File: config.mk
export PLATFORM = asap7
export DESIGN_NAME = cnt_arbiter
export DESIGN_NICKNAME = d
export VERILOG_FILES = /design/src/rtl/cnt_arb_pkg.sv /design/src/rtl/cnt_core.sv /design/src/rtl/cnt_arbiter.sv
export SDC_FILE = /design/constraint.sdc
export NUM_CORES = 1
export LEC_CHECK = 0
export ABC_AREA = 1
export BUFFER_PORTS_ARGS = -buffer_cell BUFx2_ASAP7_75t_R
export CORE_MARGIN = 3
export CORE_UTILIZATION = 59
export CORNER = BC
export CTS_CLUSTER_SIZE = 16
export DETAILED_ROUTE_END_ITERATION = 16
export PLACE_DENSITY = 0.82
export SKIP_CTS_REPAIR_TIMING = 1
export SLEW_MARGIN = 5
export SYNTH_ARGS = -nofsm -noshare
export SYNTH_HDL_FRONTEND = slang
export SYNTH_SLANG_ARGS = --single-unit
File: constraint.sdc
# times in ps, capacitances in fF
create_clock -name clk -period 340 [get_ports clk]
set_input_delay 34 -clock clk [delete_from_list [all_inputs] [get_ports clk]]
set_output_delay 34 -clock clk [all_outputs]
set_load 1 [all_outputs]
File: src/rtl/cnt_arb_pkg.sv
// Shared definitions for the counter arbiter slice.
//   cnt_arb_state_t : arbiter FSM states (idle, running a job, reporting completion)
//   CNT_ARB_WIDTH   : default counter / job-length width
package cnt_arb_pkg;

   localparam int unsigned CNT_ARB_WIDTH = 4;

   typedef enum logic [1:0] {
      StIdle = 2'd0,
      StRun  = 2'd1,
      StDone = 2'd2
   } cnt_arb_state_t;

endpackage

File: src/rtl/cnt_core.sv
// WIDTH-bit up-counter with synchronous clear, count enable and saturation at all-ones.
//   clk         : clock, rising edge
//   reset       : asynchronous active-low reset, forces count to 0
//   clr         : synchronous clear (wins over en)
//   en          : increment by one when not saturated
//   output_data : current count
module cnt_core
   import cnt_arb_pkg::*;
#(
   parameter int unsigned WIDTH = CNT_ARB_WIDTH
) (
   input  logic             clk,
   input  logic             reset,
   input  logic             clr,
   input  logic             en,
   output logic [WIDTH-1:0] output_data
);

   logic [WIDTH-1:0] cnt_q;

   always_ff @(posedge clk or negedge reset) begin
      if (!reset) begin
         cnt_q <= '0;
      end else if (clr) begin
         cnt_q <= '0;
      end else if (en && (cnt_q != '1)) begin
         cnt_q <= cnt_q + WIDTH'(1);
      end
   end

   assign output_data = cnt_q;

endmodule

File: src/rtl/cnt_arbiter.sv
// Round-robin scheduler sharing one up-counter among NUM_REQ requesters. A granted requester
// gets the counter cleared and run from 0 up to its latched length; the job then reports
// done for one cycle and the next requester is arbitrated.
//   clk       : clock, rising edge
//   reset     : asynchronous active-low reset (a job in flight is dropped without done)
//   req       : per-requester request level, held until its done
//   req_len   : packed job lengths, requester i at [i*WIDTH +: WIDTH], sampled at grant
//   gnt       : one-hot grant, zero when idle
//   busy      : high while a job runs or reports done
//   count_out : shared counter value
//   done      : one-cycle job-end pulse
//   done_id   : finished requester index, valid with done
//   aborted   : job ended by request withdrawal, valid with done
module cnt_arbiter
   import cnt_arb_pkg::*;
#(
   parameter int unsigned  NUM_REQ = 2,
   parameter int unsigned  WIDTH   = CNT_ARB_WIDTH,
   localparam int unsigned IdW     = $clog2(NUM_REQ)
) (
   input  logic                     clk,
   input  logic                     reset,
   input  logic [NUM_REQ-1:0]       req,
   input  logic [NUM_REQ*WIDTH-1:0] req_len,
   output logic [NUM_REQ-1:0]       gnt,
   output logic                     busy,
   output logic [WIDTH-1:0]         count_out,
   output logic                     done,
   output logic [IdW-1:0]           done_id,
   output logic                     aborted
);

   cnt_arb_state_t   state_q;
   logic [IdW-1:0]   cur_id_q;
   logic [IdW-1:0]   last_id_q;
   logic [WIDTH-1:0] cur_len_q;
   logic [NUM_REQ-1:0] gnt_q;
   logic             busy_q;
   logic             done_q;
   logic [IdW-1:0]   done_id_q;
   logic             aborted_q;

   logic             pick_valid;
   logic [IdW-1:0]   pick_id;
   logic [IdW-1:0]   cand_id;
   logic             len_hit;
   logic             cnt_clr;
   logic             cnt_en;

   // Scan from last_id+1 upward with wrap. The loop runs from the farthest candidate to the
   // nearest so the nearest pending requester is the final assignment.
   always_comb begin
      pick_valid = 1'b0;
      pick_id    = '0;
      cand_id    = '0;
      for (int unsigned i = NUM_REQ; i >= 1; i--) begin
         cand_id = IdW'((32'(last_id_q) + i) % NUM_REQ);
         if (req[cand_id]) begin
            pick_valid = 1'b1;
            pick_id    = cand_id;
         end
      end
   end

   assign len_hit = (count_out == cur_len_q);
   // Counter is held at 0 outside RUN; it freezes on the exit edge so DONE shows the final
   // value, and the DONE->IDLE edge clears it.
   assign cnt_clr = (state_q != StRun);
   assign cnt_en  = (state_q == StRun) && req[cur_id_q] && !len_hit;

   cnt_core #(
      .WIDTH(WIDTH)
   ) u_cnt_core (
      .clk        (clk),
      .reset      (reset),
      .clr        (cnt_clr),
      .en         (cnt_en),
      .output_data(count_out)
   );

   always_ff @(posedge clk or negedge reset) begin
      if (!reset) begin
         state_q   <= StIdle;
         cur_id_q  <= '0;
         last_id_q <= IdW'(NUM_REQ - 1);
         cur_len_q <= '0;
         gnt_q     <= '0;
         busy_q    <= 1'b0;
         done_q    <= 1'b0;
         done_id_q <= '0;
         aborted_q <= 1'b0;
      end else begin
         done_q <= 1'b0;
         unique case (state_q)
            StIdle: begin
               if (pick_valid) begin
                  state_q         <= StRun;
                  cur_id_q        <= pick_id;
                  cur_len_q       <= req_len[pick_id*WIDTH +: WIDTH];
                  gnt_q           <= '0;
                  gnt_q[pick_id]  <= 1'b1;
                  busy_q          <= 1'b1;
               end
            end
            StRun: begin
               // Withdrawal takes priority over a simultaneous length match.
               if (!req[cur_id_q]) begin
                  state_q   <= StDone;
                  done_q    <= 1'b1;
                  done_id_q <= cur_id_q;
                  aborted_q <= 1'b1;
               end else if (len_hit) begin
                  state_q   <= StDone;
                  done_q    <= 1'b1;
                  done_id_q <= cur_id_q;
                  aborted_q <= 1'b0;
               end
            end
            StDone: begin
               state_q   <= StIdle;
               last_id_q <= cur_id_q;
               gnt_q     <= '0;
               busy_q    <= 1'b0;
            end
            default: begin
               state_q <= StIdle;
               gnt_q   <= '0;
               busy_q  <= 1'b0;
            end
         endcase
      end
   end

   assign gnt     = gnt_q;
   assign busy    = busy_q;
   assign done    = done_q;
   assign done_id = done_id_q;
   assign aborted = aborted_q;

endmodule

==> impl_metrics.json, run 1 <==
{
  "outcome": "finished clean",
  "rsz0062_at_grt": "no",
  "drv_cap": 0,
  "drtPass1Iterations": 2,
  "insertion_delay_ps": 34,
  "cts_buffers": 3,
  "setup_tns_ps": 0,
  "via_per_inst": 5.64,
  "final_common_cell": "INVx1",
  "hold_path_class": "in -> async",
  "cts_max_path_buffers": 2,
  "finalPower_uw": 479,
  "cp-end-kind": "primary output",
  "initial_core_util": 0.665,
  "finalHoldViolCount": 0,
  "gp_congestion": 0.486,
  "worst_pin_slew_ps": 67.6,
  "dp.cells": 181,
  "grt_first_pass_wirelength_um": 506,
  "hpwl_um": 258,
  "clock-root-buffer": "BUFx2",
  "drive_gt1_frac": 0.258,
  "grtUsageTotal": 0.0328,
  "vias": 1043,
  "relSlewSlack": 0.789,
  "io_pins": 22,
  "syn_to_final_growth_pct": 22.9,
  "synth_seq_area_share": 0.445,
  "cts_tree": "built",
  "io_buffers": 21,
  "final_cell_count_no_fill": 185,
  "skew_ps": 2.58,
  "powerDensity_nw_per_um2": 25400,
  "final_core_util": 0.818,
  "routedWlPerCell_um": 1.64,
  "fp.coreArea_um2": 23.1,
  "cp-startpoint": "u_cnt_core.output_data[0]",
  "drc": 0,
  "yosysUniqueCellTypes": 21,
  "drtAntennaViolNets": 0,
  "ir_drop_mv": 9.90,
  "reg2reg_from": "cur_id_q",
  "overflow": 0,
  "min_period_over_period": 0.505,
  "syn_area_um2": 15.3,
  "fmax_mhz": 5830,
  "worstPathMaxFanout": 5,
  "synth.avg_cell_area_um2": 0.139,
  "critPathArrivalTime_ps": 138,
  "leakagePower_nw": 8.33,
  "syn_inst": 110,
  "grt_pass1_vias": 1019,
  "die_h_um": 11.1,
  "ys_ff_latch": 18,
  "fin_crit_ps": 172,
  "nets": 164,
  "clkSinkCount": 18,
  "setup_violations": 0,
  "wirelength_um": 304,
  "clk_pin_slew_ps": 23,
  "drt-initial-drc-count": 14,
  "cts_max_level": 1,
  "yosysWarnings": 1,
  "final_cell_mix": "INVx1, BUFx2, DFFASRHQNx1, TIEHIx1, NAND2x1",
  "n_antenna_cell": 0,
  "path_class": "reg -> out",
  "maxSlewViolCount": 0,
  "required_ps": 306,
  "startpoint_type": "register",
  "rows": 17,
  "die_w_um": 11.1,
  "grt_max_degree": 19,
  "dieArea_um2": 123
}
[cell families (layout without fill, tap and decap cells)]
kind of cell	after synthesis	after routing	share of synthesized area
xor+xnor	8	8	0.0856
flops	18	18	0.445
buf+inv	28	52	0.0884
compound gates	29	29	0.217
other cells	1	18	0.00285
simple gates	26	26	0.162
[path summary, 6_finish.rpt]
| kind | depth (start not counted) | to | slack (ps) |
|---|---|---|---|
| worst max-delay path | 2 | count_out[0] | 168 |
| worst min-delay path | 1 | cur_id_q | 4 |
| worst max register to register | 7 | done_id | 169 |
| worst min register to register | 1 | aborted | 39 |
| max in group asynchronous | 1 | last_id_q | 306 |
| min in group clk | 3 | cur_len_q[0] | 9 |
[power breakdown]
| part | leakage [nW] | internal [mW] | total, mW | switching, mW |
|---|---|---|---|---|
| Clock | 0.283 | 0.0251 | 0.0500 | 0.0249 |
| Sequential | 2.04 | 0.125 | 0.162 | 0.0371 |
| Combinational | 6.01 | 0.119 | 0.266 | 0.148 |
[state kept, by name, indices dropped and copies added, names as in the netlist]
signal,count
state_q,2
cur_len_q,4
last_id_q,1
done,1
u_cnt_core.output_data,4
done_id,1
aborted,1
cur_id_q,1
gnt,2
busy,1
[through the flow]
| stage | hold WS [ps] | area (um2) | setup WS [ps] |
|---|---|---|---|
| detailed placement | 38.6 | 18.5 | 170 |
| floorplan | 8.21 | 16.1 | 179 |
| CTS | 4.51 | 18.9 | 167 |
| global placement | 38.0 | 18.5 | 172 |
| finish | 4.22 | 18.9 | 168 |
| global route | 3.52 | 18.9 | 161 |
[area by class of cell]
cell class              instances  area, um2
repair buffers                 21       1.53
flip-flops and latches         18       6.82
inverters                      27       1.21
clock buffers                   4      0.394
tie cells                      18      0.787
multi-input cells              63       7.12
fillers                       122       4.20
well taps                      34      0.991
[synthesized netlist by cell type]
cell type | count | share of area
INVx1 | 25 | 0.071
DFFASRHQNx1 | 18 | 0.44
NAND2x1 | 12 | 0.068
OAI21x1 | 10 | 0.076
NOR2x1 | 7 | 0.040
AO21x1 | 6 | 0.034
AOI21x1 | 6 | 0.046
AOI22x1 | 4 | 0.038
XNOR2x2 | 4 | 0.042
AND2x2 | 2 | 0.011
INVx2 | 2 | 0.0076
NOR2x2 | 2 | 0.019
OA21x2 | 2 | 0.013
XOR2x1 | 2 | 0.023
XOR2x2 | 2 | 0.021
AND3x1 | 1 | 0.0057
AND4x1 | 1 | 0.0067
BUFx6f | 1 | 0.0095
NOR3x1 | 1 | 0.010
OAI22x1 | 1 | 0.0095
TIEHIx1 | 1 | 0.0029
[layer usage]
layer,part of all wire,wire length (um),vias up,track usage
M1,-,-,398,-
M2,0.31,93,570,0.0603
M3,0.49,149,59,0.0653
M4,0.14,44,16,0.0211
M5,0.053,16,0,0.0138
M6,0,0,0,0
M7,0,0,-,0
[worst max-delay path: stages, from the launching register on]
cell	delay, ps
DFFASRHQNx1	62
INVx1	23
BUFx2	19
Power figures use the tool's default switching activity.
==> inputs of run 2 (changes only) <==
CORE_UTILIZATION = 55   (was 59)
PLACE_DENSITY = 0.77   (was 0.82)
clock period = 170 ps   (was 340 ps; I/O delays follow)
==> impl_metrics.json, run 2 (synthesized netlist as in run 1, its figures left out) <==
{
  "powerDensity_nw_per_um2": 50600,
  "drc": 0,
  "worst_pin_slew_ps": 48.0,
  "drtAntennaViolNets": 0,
  "cts_max_path_buffers": 2,
  "gp_congestion": 0.484,
  "worst-path-buf-inv": 1,
  "relSlewSlack": 0.850,
  "final_common_cell": "BUFx2",
  "p_switching_uw": 439,
  "cts_tree": "built",
  "clock-root-buffer": "BUFx2",
  "hpwl_um": 256,
  "die_h_um": 11.3,
  "maxSlewViolCount": 0,
  "cts_buffers": 3,
  "drtPass1Iterations": 3,
  "worstPathMaxFanout": 5,
  "p_int_uw": 607,
  "crit_cells": 7,
  "initial_core_util": 0.603,
  "seqPwrFrac": 0.304,
  "syn_to_final_growth_pct": 34.8,
  "crit_chain": "NOR2x1, AOI21x1, INVx2, AOI21x1, NOR2x2, NAND2x1, OAI21x1",
  "drive_gt1_frac": 0.353,
  "wirelength_um": 324,
  "grt_pass1_vias": 1011,
  "setup_violations": 0,
  "leakagePower_nw": 9.77,
  "rows": 18,
  "outcome": "finished clean",
  "via_per_inst": 5.33,
  "skew_ps": 2.27,
  "critical_path.top_delay_family": "flip-flops",
  "grt_max_degree": 19,
  "fp.coreArea_um2": 25.5,
  "path_common_cell": "AOI21x1",
  "die_w_um": 11.3,
  "final_cell_mix": "BUFx2, INVx1, DFFASRHQNx1, TIEHIx1, NAND2x1",
  "drt-initial-drc-count": 29,
  "nets": 186,
  "cp-end-kind": "register",
  "reg2reg_from": "cur_id_q",
  "slowest_stage": "DFFASRHQNx1",
  "io_pins": 22,
  "ir_drop_mv": 19.9,
  "grtUsageTotal": 0.0297,
  "fillers": 124,
  "n_antenna_cell": 0,
  "cpPeakStageDelay_ps": 52,
  "insertion_delay_ps": 33,
  "rrSetupSlack_ps": 4,
  "path_class": "reg -> reg",
  "dieArea_um2": 127,
  "clkSinkCount": 18,
  "cts_max_level": 1,
  "combPwrFrac": 0.600,
  "hold_path_class": "in -> async",
  "reg2reg_depth": 7,
  "design_area_um2": 20.7,
  "grt_first_pass_wirelength_um": 479,
  "io_buffers": 21,
  "clkPwrFrac": 0.096,
  "fin_crit_ps": 166,
  "finalHoldViolCount": 0,
  "fmax_mhz": 6040,
  "r2r-end": "done_id",
  "overflow": 0,
  "clk_pin_slew_ps": 23,
  "required_ps": 200,
  "routedWlPerCell_um": 1.55,
  "drv_cap": 0,
  "switching_share": 0.420,
  "hold_ws_ps": 4.70,
  "startpoint_type": "register",
  "finalPower_mw": 1.05,
  "cp-startpoint": "cur_id_q",
  "min_period_over_period": 0.975,
  "endpoint": "done_id",
  "rsz0062_at_grt": "yes",
  "vias": 1114,
  "place_area_um2": 19.1,
  "critPathArrivalTime_ps": 195
}
## run 2: cell count changes in the layout (fill, tap and decap cells not counted), sizes merged
cell and change:
BUF +22
## run 2: routing by layer
metal	global-route usage	up-vias	wire, um	part of all wire
M1	-	444	-	-
M2	0.0607	587	107	0.33
M3	0.0481	66	142	0.44
M4	0.0172	17	42	0.13
M5	0.0219	0	32	0.099
M6	0	0	0	0
M7	0	-	0	0
## run 2: stage by stage
| stage | cells | setup TNS (ps) | util | setup slack [ps] |
|---|---|---|---|---|
| finish | 209 | 0 | 0.812 | 4.31 |
| detailed placement | 190 | 0 | 0.751 | 4.15 |
| CTS | 194 | 0 | 0.767 | 3.06 |
| global route | 209 | -2.04 | 0.812 | -1.18 |
| floorplan | 127 | 0 | - | 9.11 |
| global placement | 190 | 0 | 0.751 | 7.91 |
## run 2: layout make-up
cell class	instances	area (um2)	share of cell area
well taps	36	1.05	0.0508
inverters	27	1.21	0.0585
repair buffers	43	3.30	0.159
clock buffers	4	0.394	0.0190
multi-input cells	63	7.12	0.344
tie cells	18	0.787	0.0381
flip-flops and latches	18	6.82	0.330
## run 2: worst min path at each step
| stage | slack [ps] | startpoint | end |
|---|---|---|---|
| 2_1_floorplan | -9 | reset | last_id_q |
| 3_3_place_gp | 25 | reset | gnt[1] |
| 3_5_place_dp | 26 | reset | gnt[1] |
| 4_1_cts | -12 | reset | state_q[0] |
| 5_1_grt | 5 | req_len[4] | cur_len_q[0] |
| 6_report | 5 | reset | cur_len_q[0] |
## run 2: power by group through the flow
| stage | Combinational (mW) | Sequential (mW) | Clock, mW |
|---|---|---|---|
| 2_1_floorplan | 0.468 | 0.315 | 0 |
| 3_3_place_gp | 0.568 | 0.324 | 0 |
| 3_5_place_dp | 0.574 | 0.325 | 0 |
| 4_1_cts | 0.575 | 0.321 | 0.101 |
| 5_1_grt | 0.660 | 0.323 | 0.107 |
| 6_report | 0.628 | 0.318 | 0.100 |
## run 2: worst register-to-register path, stage delays in order, from the launching register on
cell	delay, ps
DFFASRHQNx1	52
NOR2x1	14
AOI21x1	15
INVx2	9
AOI21x1	26
NOR2x2	21
NAND2x1	16
OAI21x1	9
==> inputs of run 3 (changes only) <==
--- a/config.mk
+++ b/config.mk
@@ -9,3 +9,3 @@
 export BUFFER_PORTS_ARGS = -buffer_cell BUFx2_ASAP7_75t_R
-export CORE_MARGIN = 3
+export CORE_MARGIN = 2.5
 export CORE_UTILIZATION = 55
--- a/constraint.sdc
+++ b/constraint.sdc
@@ -4,2 +4,2 @@
 set_output_delay 17 -clock clk [all_outputs]
-set_load 1 [all_outputs]
+set_load 2 [all_outputs]
==> impl_metrics.json, run 3 (synthesized netlist as in run 1, its figures left out) <==
{
  "reg2reg_depth": 6,
  "startpoint_type": "register",
  "grt_first_pass_wirelength_um": 465,
  "cts_max_path_buffers": 2,
  "worstPathMaxFanout": 5,
  "dieArea_um2": 106,
  "slowest_stage": "DFFASRHQNx1",
  "ir_drop_mv": 21.3,
  "fin_crit_ps": 167,
  "leakagePower_nw": 9.73,
  "worst_pin_slew_ps": 48.0,
  "initial_core_util": 0.603,
  "final_common_cell": "BUFx2",
  "fmax_mhz": 6000,
  "cts_max_level": 1,
  "rrSetupSlack_ps": 3,
  "syn_to_final_growth_pct": 34.7,
  "m2_usage": 0.0639,
  "hpwl_um": 240,
  "clock-root-buffer": "BUFx2",
  "fp.coreArea_um2": 25.5,
  "setup_violations": 0,
  "reg2reg_from": "u_cnt_core.output_data[1]",
  "seqPwrFrac": 0.297,
  "grtUsageTotal": 0.0332,
  "final_cell_mix": "BUFx2, INVx1, DFFASRHQNx1, TIEHIx1, NAND2x1",
  "hold_end": "cur_len_q[1]",
  "drt-initial-drc-count": 24,
  "worstHoldStart": "req_len[5]",
  "switching_share": 0.426,
  "maxSlewViolCount": 0,
  "fillers": 133,
  "cp-end-kind": "register",
  "die_h_um": 10.3,
  "relSlewSlack": 0.850,
  "crit_chain": "XOR2x1, NOR2x1, AOI21x1, NOR2x2, OAI21x1, NAND2x1",
  "gp_congestion": 0.483,
  "required_ps": 193,
  "hold_path_depth": 4,
  "drc": 0,
  "path_class": "reg -> reg",
  "io_pins": 22,
  "drtPass1Iterations": 2,
  "cpPeakStageDelay_ps": 59,
  "clk_pin_slew_ps": 23,
  "powerDensity_nw_per_um2": 51000,
  "r2r-end": "u_cnt_core.output_data[1]",
  "wirelength_um": 310,
  "skew_ps": 2.20,
  "io_buffers": 21,
  "drv_cap": 0,
  "cts_tree": "built",
  "p_switching_uw": 449,
  "insertion_delay_ps": 33,
  "multi_input_comb_area_um2": 7.12,
  "routedWlPerCell_um": 1.48,
  "hold_path_class": "in -> reg",
  "finalHoldViolCount": 0,
  "worst-path-buf-inv": 0,
  "busiest_layer": "M2",
  "setup_tns_ps": 0,
  "seq_area_um2": 6.82,
  "n_antenna_cell": 0,
  "drtAntennaViolNets": 0,
  "clkSinkCount": 18,
  "nets": 186,
  "rows": 18,
  "p_int_uw": 605,
  "outcome": "finished clean",
  "grt_pass1_vias": 1016,
  "cp-startpoint": "u_cnt_core.output_data[1]",
  "finalPower_mw": 1.05,
  "grt_max_degree": 19,
  "combPwrFrac": 0.607,
  "min_period_over_period": 0.980,
  "cts_buffers": 3,
  "grtUsagem4": 0.0192,
  "grt_util_m3": 0.0615,
  "critPathArrivalTime_ps": 189,
  "die_w_um": 10.3,
  "drive_gt1_frac": 0.353,
  "via_per_inst": 5.33,
  "vias": 1114,
  "overflow": 0,
  "clkPwrFrac": 0.095,
  "critical_path.top_delay_family": "flip-flops"
}
==> run 3: changes by cell type in the layout (fill, tap and decap cells not counted) <==
cell / previous run / this run
BUFx3: 11 / 10
BUFx2: 35 / 36
==> run 3: power by group through the flow <==
stage / Combinational [mW] / Sequential, mW / Clock, mW
after floorplan: 0.481 / 0.315 / 0
after global placement: 0.583 / 0.322 / 0
after detailed placement: 0.589 / 0.323 / 0
after CTS: 0.590 / 0.318 / 0.101
after global routing: 0.668 / 0.319 / 0.107
final: 0.640 / 0.314 / 0.100
==> run 3: final cells by class <==
type,instances,area share
tie,18,0.0381
multi-input combinational,63,0.344
timing repair buffer,43,0.159
tap,36,0.0508
sequential,18,0.330
clock buffer,4,0.0191
inverter,27,0.0586
==> run 3: routing by layer <==
layer / routed length (um) / part of all wire
M7: 0 / 0
M6: 0 / 0
M5: 17 / 0.055
M4: 39 / 0.13
M3: 155 / 0.50
M2: 98 / 0.32
==> run 3: worst max-delay path by stage <==
stage	to	cells past startpoint	slack [ps]
after floorplan	u_cnt_core.output_data[1]	6	9
after global placement	u_cnt_core.output_data[1]	6	8
after detailed placement	u_cnt_core.output_data[1]	6	4
after CTS	u_cnt_core.output_data[1]	6	3
after global routing	u_cnt_core.output_data[0]	7	-0.5
final	u_cnt_core.output_data[1]	6	3
==> run 3: worst register-to-register path, stage by stage (launching register included) <==
cell and delay (ps):
DFFASRHQNx1 59, XOR2x1 27, NOR2x1 11, AOI21x1 21, NOR2x2 19, OAI21x1 10
NAND2x1 10
==> run 3: per-stage QoR <==
step,hold slack [ps],setup slack [ps],instance area [um2],utilization,cells
finish,4.46,3.46,20.7,0.812,209
global route,3.13,-0.521,20.7,0.812,209
CTS,-12.2,3.36,19.5,0.767,194
detailed placement,24.9,4.33,19.1,0.751,190
global placement,25.5,7.88,19.1,0.751,190
floorplan,-8.79,8.92,16.1,-,127
